$ cat src/rtl/nibble_serial_adder_ctrl.sv
`default_nettype none
// ============================================================================
// Module   : nibble_serial_adder_ctrl
// Brief    : Wide add/subtract sequenced through one 4-bit adder slice,
//            LSB nibble first, with the carry chained between cycles.
// Revision : 1.0 - initial release
// ============================================================================
module nibble_serial_adder_ctrl #(
    parameter int NIBBLES = 4
) (
    input  logic                 clk,
    input  logic                 rst_n,
    input  logic                 start,
    input  logic                 sub,
    input  logic [4*NIBBLES-1:0] op_a,
    input  logic [4*NIBBLES-1:0] op_b,
    output logic                 busy,
    output logic                 done,
    output logic [4*NIBBLES-1:0] result,
    output logic                 carry_out,
    output logic                 overflow
);

    localparam int W    = 4 * NIBBLES;
    localparam int IDXW = $clog2(NIBBLES);

    localparam logic [1:0]      C_IDLE = 2'd0;
    localparam logic [1:0]      C_ADD  = 2'd1;
    localparam logic [1:0]      C_DONE = 2'd2;
    localparam logic [IDXW-1:0] C_LAST = IDXW'(NIBBLES - 1);

    logic [1:0]      state_q, state_d;
    logic [W-1:0]    a_q, b_q, part_q, result_q;
    logic            c_q, cout_q, ovf_q;
    logic [IDXW-1:0] idx_q;

    logic [3:0]      w_a_nib, w_b_nib, w_sum;
    logic [4:0]      w_sum5;
    logic [3:0]      w_low4;
    logic            w_c_next, w_c3, w_last, w_accept;
    logic [W-1:0]    w_part_next;

    // Shared 4-bit slice; the low three bits are summed separately so the
    // carry into the top bit is available for signed overflow.
    assign w_a_nib  = a_q[4*idx_q +: 4];
    assign w_b_nib  = b_q[4*idx_q +: 4];
    assign w_sum5   = {1'b0, w_a_nib} + {1'b0, w_b_nib} + {4'b0, c_q};
    assign w_sum    = w_sum5[3:0];
    assign w_c_next = w_sum5[4];
    assign w_low4   = {1'b0, w_a_nib[2:0]} + {1'b0, w_b_nib[2:0]} + {3'b0, c_q};
    assign w_c3     = w_low4[3];
    assign w_last   = (idx_q == C_LAST);
    assign w_accept = start && (state_q != C_ADD);

    always_comb begin
        w_part_next                = part_q;
        w_part_next[4*idx_q +: 4]  = w_sum;
    end

    always_ff @(posedge clk or negedge rst_n) begin
        if (!rst_n) begin
            state_q <= C_IDLE;
        end else begin
            state_q <= state_d;
        end
    end

    always_comb begin
        state_d = state_q;
        case (state_q)
            C_IDLE:  state_d = start ? C_ADD : C_IDLE;
            C_ADD:   state_d = w_last ? C_DONE : C_ADD;
            C_DONE:  state_d = start ? C_ADD : C_IDLE;
            default: state_d = C_IDLE;
        endcase
    end

    always_comb begin
        busy = 1'b0;
        done = 1'b0;
        case (state_q)
            C_ADD:   busy = 1'b1;
            C_DONE:  done = 1'b1;
            default: ;
        endcase
    end

    always_ff @(posedge clk or negedge rst_n) begin
        if (!rst_n) begin
            a_q      <= '0;
            b_q      <= '0;
            part_q   <= '0;
            c_q      <= 1'b0;
            idx_q    <= '0;
            result_q <= '0;
            cout_q   <= 1'b0;
            ovf_q    <= 1'b0;
        end else if (w_accept) begin
            // Subtraction is A + ~B + 1, the +1 entering as the first carry.
            a_q    <= op_a;
            b_q    <= sub ? ~op_b : op_b;
            c_q    <= sub;
            idx_q  <= '0;
            part_q <= '0;
        end else if (state_q == C_ADD) begin
            part_q <= w_part_next;
            c_q    <= w_c_next;
            idx_q  <= idx_q + IDXW'(1);
            if (w_last) begin
                result_q <= w_part_next;
                cout_q   <= w_c_next;
                ovf_q    <= w_c3 ^ w_c_next;
            end
        end
    end

    assign result    = result_q;
    assign carry_out = cout_q;
    assign overflow  = ovf_q;

endmodule
`default_nettype wire

$ cat config.mk
export PLATFORM = ihp-sg13g2
export DESIGN_NAME = nibble_serial_adder_ctrl
export DESIGN_NICKNAME = d
export VERILOG_FILES = /design/src/rtl/nibble_serial_adder_ctrl.sv
export SDC_FILE = /design/constraint.sdc
export NUM_CORES = 1
export LEC_CHECK = 0
export ABC_CLOCK_PERIOD_IN_PS = 1510
export BUFFER_PORTS_ARGS = -buffer_cell sg13g2_buf_2
export CORE_UTILIZATION = 45
export DETAILED_ROUTE_END_ITERATION = 8
export PLACE_DENSITY_LB_ADDON = 0.15
export SYNTH_ARGS = -nofsm -noshare
export SYNTH_HDL_FRONTEND = slang
export SYNTH_SLANG_ARGS = --single-unit
$ cat constraint.sdc
create_clock -name clk -period 1.51 [get_ports clk]
set_clock_uncertainty 0.2 [all_clocks]
set_input_delay 0.2265 -clock clk [delete_from_list [all_inputs] [get_ports clk]]
set_output_delay 0.2265 -clock clk [all_outputs]
set_load 0.01 [all_outputs]
==> results of run 1 <==
## cell usage after synthesis, drive strengths merged
cell type / count / area, µm²
xnor2: 23 / 334
nand2b: 3 / 27.2
dfrbpq: 67 / 3280
nand3b: 1 / 12.7
o21ai: 35 / 318
nor2: 4 / 29.0
a21oi: 4 / 41.7
nand2: 25 / 181
and2: 2 / 18.1
nand3: 13 / 118
buf: 18 / 172
or2: 1 / 9.07
xor2: 1 / 14.5
a21o: 1 / 12.7
inv: 6 / 32.7
mux4: 8 / 305
a22oi: 2 / 21.7
mux2: 32 / 581
nor2b: 1 / 9.07
## flip-flops by register name, summed over array words and instances (netlist names)
name / count
state_q: 2
idx_q: 2
a_q: 16
carry_out: 1
b_q: 16
result: 16
part_q: 12
c_q: 1
overflow: 1
## layer usage
| layer | vias to the layer above | share of wire, % |
|---|---|---|
| Metal1 | 1219 | - |
| Metal3 | 13 | 41 |
| Metal5 | - | 0 |
| Metal2 | 950 | 59 |
| Metal4 | 0 | 0.39 |
## metrics by stage
| step | util [%] | total power [mW] | hold slack, ns | cells | cell area, µm² |
|---|---|---|---|---|---|
| floorplan | - | 5.53 | 0.0620 | 247 | 5520 |
| global placement | 53.5 | 6.32 | 0.0726 | 330 | 6250 |
| detailed placement | 53.5 | 6.38 | 0.0768 | 330 | 6250 |
| CTS | 62.9 | 7.81 | 0.0452 | 399 | 7350 |
| global route | 63.3 | 8.31 | 0.0440 | 402 | 7400 |
| finish | 63.3 | 7.86 | 0.0439 | 402 | 7400 |
## layout make-up
class	count	area, µm²	area share [%]
multi-input combinational	156	2040	27.6
inverter	6	34.5	0.466
clock inverter	13	70.8	0.956
timing repair buffer	143	1570	21.3
sequential	67	3290	44.4
clock buffer	17	392	5.30
## critical path, cell delays in order (launching register included)
cell and delay [ns]:
dfrbpq_2 0.23, mux4_1 0.26, buf_2 0.09, a22oi_1 0.09, a21oi_2 0.09, o21ai_1 0.13, buf_1 0.10, xnor2_1 0.09
buf_2 0.11, o21ai_1 0.05
## timing repair
item	in CTS	in global routing
hold endpoints to repair	39	0
hold buffers	37	0
pin swaps	3	13
resized for setup	4	6
setup buffers	2	5
setup endpoints to repair	15	16
## logic make-up after synthesis
| group | synth area share (%) |
|---|---|
| flip-flops | 59.5 |
| AND/OR/NAND/NOR | 7.33 |
| AO/OA/AOI/OAI | 7.13 |
| multiplexers | 16.0 |
| XOR/XNOR | 6.31 |
| buffers and inverters | 3.71 |
## worst min path at each step
| stage | slack (ns) | startpoint | to | cells past startpoint |
|---|---|---|---|---|
| final | 0.04 | sub | c_q | 3 |
| after global placement | 0.07 | result[12] | result[12] | 2 |
| after global routing | 0.04 | sub | c_q | 3 |
| after floorplan | 0.06 | b_q[10] | b_q[10] | 2 |
| after detailed placement | 0.08 | b_q[3] | b_q[3] | 2 |
| after CTS | 0.05 | sub | c_q | 3 |
## where the power goes
group | internal (mW) | switching, mW
clock | 0.824 | 0.489
sequential | 3.53 | 0.291
combinational | 1.43 | 1.30
==> results.json, run 1 <==
{
  "slew_violations": 0,
  "via_per_inst": 5.43,
  "yosys_warnings": 1,
  "final_cell_mix": "67 x buf_2, 65 x dfrbpq_1, 37 x dlygate4sd3_1, 35 x o21ai_1, 33 x buf_1",
  "clock_path_buffers": 2,
  "r2r_start": "idx_q[1]",
  "dieArea_um2": 21200,
  "overflow": 0,
  "wl_metal4_um": 36,
  "max_freq_ghz": 0.636,
  "initial_core_util_pct": 47.2,
  "core-area_um2": 11700,
  "arrival_ns": 1.59,
  "yosysSeqAreaShare_pct": 59.5,
  "routed-wl-metal3_um": 3830,
  "endpoint_kind": "flop",
  "path_class": "reg -> reg",
  "p_leak_nw": 331,
  "path_max_fanout": 4,
  "tightest_slew_ns": 0.307,
  "syn_inst": 247,
  "cellPowerDensity_nw_per_um2": 1060,
  "routabilityCongestion": 0.489,
  "tap_cells": 0,
  "vias": 2182,
  "routedWlPerCell_um": 23.2,
  "post-route-worst-setup-slack_ns": -0.0631,
  "vdd_drop_max_mv": 10.7,
  "first_global_vias": 2311,
  "htreeDepth": 4,
  "place_hpwl_um": 6950,
  "syn_area_per_cell_um2": 22.3,
  "drt_pass1_iterations": 4,
  "min_path_type": "in -> reg",
  "clk_pin_slew_worst_paths_ns": 0.03,
  "cp-start-kind": "flop",
  "crit_path_end": "part_q[3]",
  "outcome": "complete, but fails checks",
  "rsz0062_at_grt": "yes",
  "drc": 0,
  "min_period_over_period_pct": 104,
  "layout_commonest_cell": "buf_2",
  "setup.worst_path.start": "idx_q[1]",
  "wirelength_um": 9350,
  "grt_max_degree": 17,
  "synth_cell_type_count": 23,
  "r2r_cells": 9,
  "die_h_um": 146,
  "cts_buffers": 17,
  "ios": 56,
  "metal2Wirelength_um": 5480,
  "placementRows": 28,
  "fillers": 558,
  "rrSetupSlack_ns": -0.06,
  "finalSetupViolations": 6,
  "synthToLayoutAreaGrowth_pct": 34.1,
  "antenna_left": 0,
  "tns_ns": -0.270,
  "drive_gt1_share_pct": 23.9,
  "violations": "fanout limit, setup timing",
  "rr_endpoint": "part_q[3]",
  "io_buffers": 55,
  "dpl_worst_slack_ns": -0.0890,
  "required_ns": 1.52,
  "metal2_usage_pct": 16.9,
  "antenna_found_initial": 0,
  "cts_tree": "built",
  "use_metal4_pct": 0,
  "grt_pass1_wl_um": 14700,
  "ys_ff_latch": 67,
  "cts_root_buf": "buf_4",
  "netlist_area_um2": 5520,
  "cts_sinks": 67,
  "drtIter0Drc": 79,
  "synth_nets": 283,
  "fp.dieW_um": 146,
  "grt.busiest_layer": "Metal2",
  "clk_latency_ns": 0.34,
  "nets": 427,
  "grt_usage_pct": 6.33,
  "fin_crit_ns": 1.57,
  "drv_fanout": 1,
  "slew_headroom_pct": 87.8,
  "drv_cap": 0,
  "finalHoldViolations": 0,
  "grt.metal3_usage_pct": 9.33,
  "num_antenna_cells": 0
}
Power figures use the tool's default switching activity.
==> run 2: changes to the inputs <==
Settings changed: ABC_CLOCK_PERIOD_IN_PS 1510 to 1500, CORE_MARGIN set to 20.
Clock period 1.51 ns to 1.5 ns, I/O delays scaled along.
==> results.json, run 2 (synthesis gave the netlist of run 1 again) <==
{
  "clock_path_buffers": 2,
  "slew_headroom_pct": 87.6,
  "clk_pin_slew_worst_paths_ns": 0.03,
  "path_cells": "mux4_1 -> buf_2 -> a22oi_1 -> a21oi_2 -> o21ai_1 -> buf_2 -> xnor2_1 -> buf_2 -> o21ai_1",
  "drtIter0Drc": 66,
  "vias": 2235,
  "placedInstanceArea_um2": 6220,
  "initial_core_util_pct": 47.2,
  "min_period_over_period_pct": 102,
  "cts_sinks": 67,
  "final_cell_mix": "68 x buf_2, 65 x dfrbpq_1, 41 x buf_1, 36 x dlygate4sd3_1, 35 x o21ai_1",
  "antenna_found_initial": 0,
  "min_path_type": "reg -> reg",
  "worst_path_largest_cell_delay_ns": 0.26,
  "path_max_fanout": 4,
  "layout_commonest_cell": "buf_2",
  "p_sw_mw": 2.09,
  "r2r_start": "idx_q[1]",
  "grt_max_degree": 17,
  "post-route-worst-setup-slack_ns": -0.0334,
  "fin_total_pwr_mw": 7.92,
  "fillers": 583,
  "cp-start-kind": "flop",
  "grt_usage_pct": 6.14,
  "core-area_um2": 11700,
  "grt_pass1_wl_um": 15200,
  "violations": "fanout limit, setup timing",
  "seqPwrFrac_pct": 48.6,
  "dieArea_um2": 22700,
  "metal2_usage_pct": 16.4,
  "finalSetupViolations": 4,
  "arrival_ns": 1.53,
  "num_antenna_cells": 0,
  "endpoint_kind": "flop",
  "first_global_vias": 2332,
  "tightest_slew_ns": 0.311,
  "fp.dieW_um": 151,
  "tap_cells": 0,
  "rr_endpoint": "part_q[7]",
  "drt_pass1_iterations": 4,
  "slew_violations": 0,
  "max_freq_ghz": 0.652,
  "routedWlPerCell_um": 23.4,
  "p_comb_share_pct": 34.5,
  "postLayoutCellArea_um2": 7390,
  "path_class": "reg -> reg",
  "stdcell_count": 408,
  "nets": 433,
  "crit_path_end": "part_q[7]",
  "place_hpwl_um": 7200,
  "antenna_left": 0,
  "io_buffers": 55,
  "wirelength_um": 9560,
  "pwr-share-clk_pct": 16.8,
  "cpMaxStageDelayCell": "mux4_1",
  "crit_top_cell": "buf_2",
  "finalHoldViolations": 0,
  "cts_tree": "built",
  "placementRows": 28,
  "p_int_mw": 5.83,
  "drive_gt1_share_pct": 23.3,
  "p_leak_nw": 326,
  "drv_fanout": 1,
  "via_per_inst": 5.48,
  "r2r_cells": 9,
  "clk_latency_ns": 0.33,
  "overflow": 0,
  "hp-start": "b_q[0]",
  "ios": 56,
  "drv_cap": 0,
  "rrSetupSlack_ns": -0.03,
  "grt.busiest_layer": "Metal2",
  "synthToLayoutAreaGrowth_pct": 33.9,
  "cellPowerDensity_nw_per_um2": 1070,
  "fin_hold_ws_ns": 0.0822,
  "fin_crit_ns": 1.53,
  "grt.metal3_usage_pct": 9.01,
  "outcome": "complete, but fails checks",
  "use_metal4_pct": 0,
  "htreeDepth": 4,
  "setup.worst_path.start": "idx_q[1]",
  "cts_root_buf": "buf_4",
  "switching_share_pct": 26.4,
  "vdd_drop_max_mv": 15.9,
  "place_inst": 331,
  "required_ns": 1.49,
  "die_h_um": 151,
  "cts_buffers": 17,
  "routabilityCongestion": 0.509,
  "rsz0062_at_grt": "yes",
  "drc": 0
}
## run 2: cell types whose count changed in the layout (fill, tap and decap cells not counted)
cell / change
dlygate4sd3_1: -1
buf_8: -3
inv_1: -1
inv_2: +1
buf_1: +8
buf_2: +1
a21oi_1: +1
buf_4: +1
a21oi_2: -1
## run 2: stage by stage
step	setup TNS, ns	setup WS (ns)	utilization [%]
2_1_floorplan	-0.000716	-0.000358	-
3_3_place_gp	-0.469	-0.0715	53.2
3_5_place_dp	-1.71	-0.123	53.2
4_1_cts	-0.0417	-0.0120	62.8
5_1_grt	-0.847	-0.117	63.2
6_report	-0.101	-0.0334	63.2
## run 2: worst max-delay path, delay by kind of cell, from the launching register on
family,cells,cell delay (ns)
xor gates and xnor gates,1,0.09
DFF,1,0.23
muxes,1,0.26
AOI/OAI and AO/OA,4,0.33
buffers and inverters,3,0.30
## run 2: worst min path at each step
stage / endpoint / cells after the start
final: b_q[0] / 2
after global routing: b_q[4] / 2
after CTS: b_q[8] / 2
after detailed placement: b_q[8] / 2
after global placement: result[12] / 2
after floorplan: b_q[10] / 2
## run 2: routing by layer
| layer | part of all wire (%) | up-vias | routed length [µm] |
|---|---|---|---|
| Metal5 | 0 | - | 0 |
| Metal1 | - | 1234 | - |
| Metal2 | 57 | 973 | 5460 |
| Metal3 | 41 | 28 | 3940 |
| Metal4 | 1.7 | 0 | 160 |
## run 2: power by group through the flow
stage	Sequential, mW	Combinational (mW)	Clock [mW]
final	3.85	2.74	1.33
after global routing	3.93	3.02	1.44
after CTS	3.88	2.60	1.36
after detailed placement	3.89	2.45	0
after global placement	3.89	2.40	0
after floorplan	3.79	1.78	0
## run 2: what timing repair did
action	CTS	global route
endpoints found under the hold margin	37	0
gates cloned	0	0
pin swaps	5	11
resized for setup	5	5
hold buffers	36	0
endpoints found under the setup margin	27	30
setup buffers	6	6
## run 2: layout make-up
cell class                 count  area (µm²)  share of cell area (%)
clock inverter                13        70.8                   0.958
sequential                    67        3290                    44.5
multi-input combinational    156        2040                    27.5
timing repair buffer         149        1570                    21.2
inverter                       6        36.3                   0.491
clock buffer                  17         392                    5.30
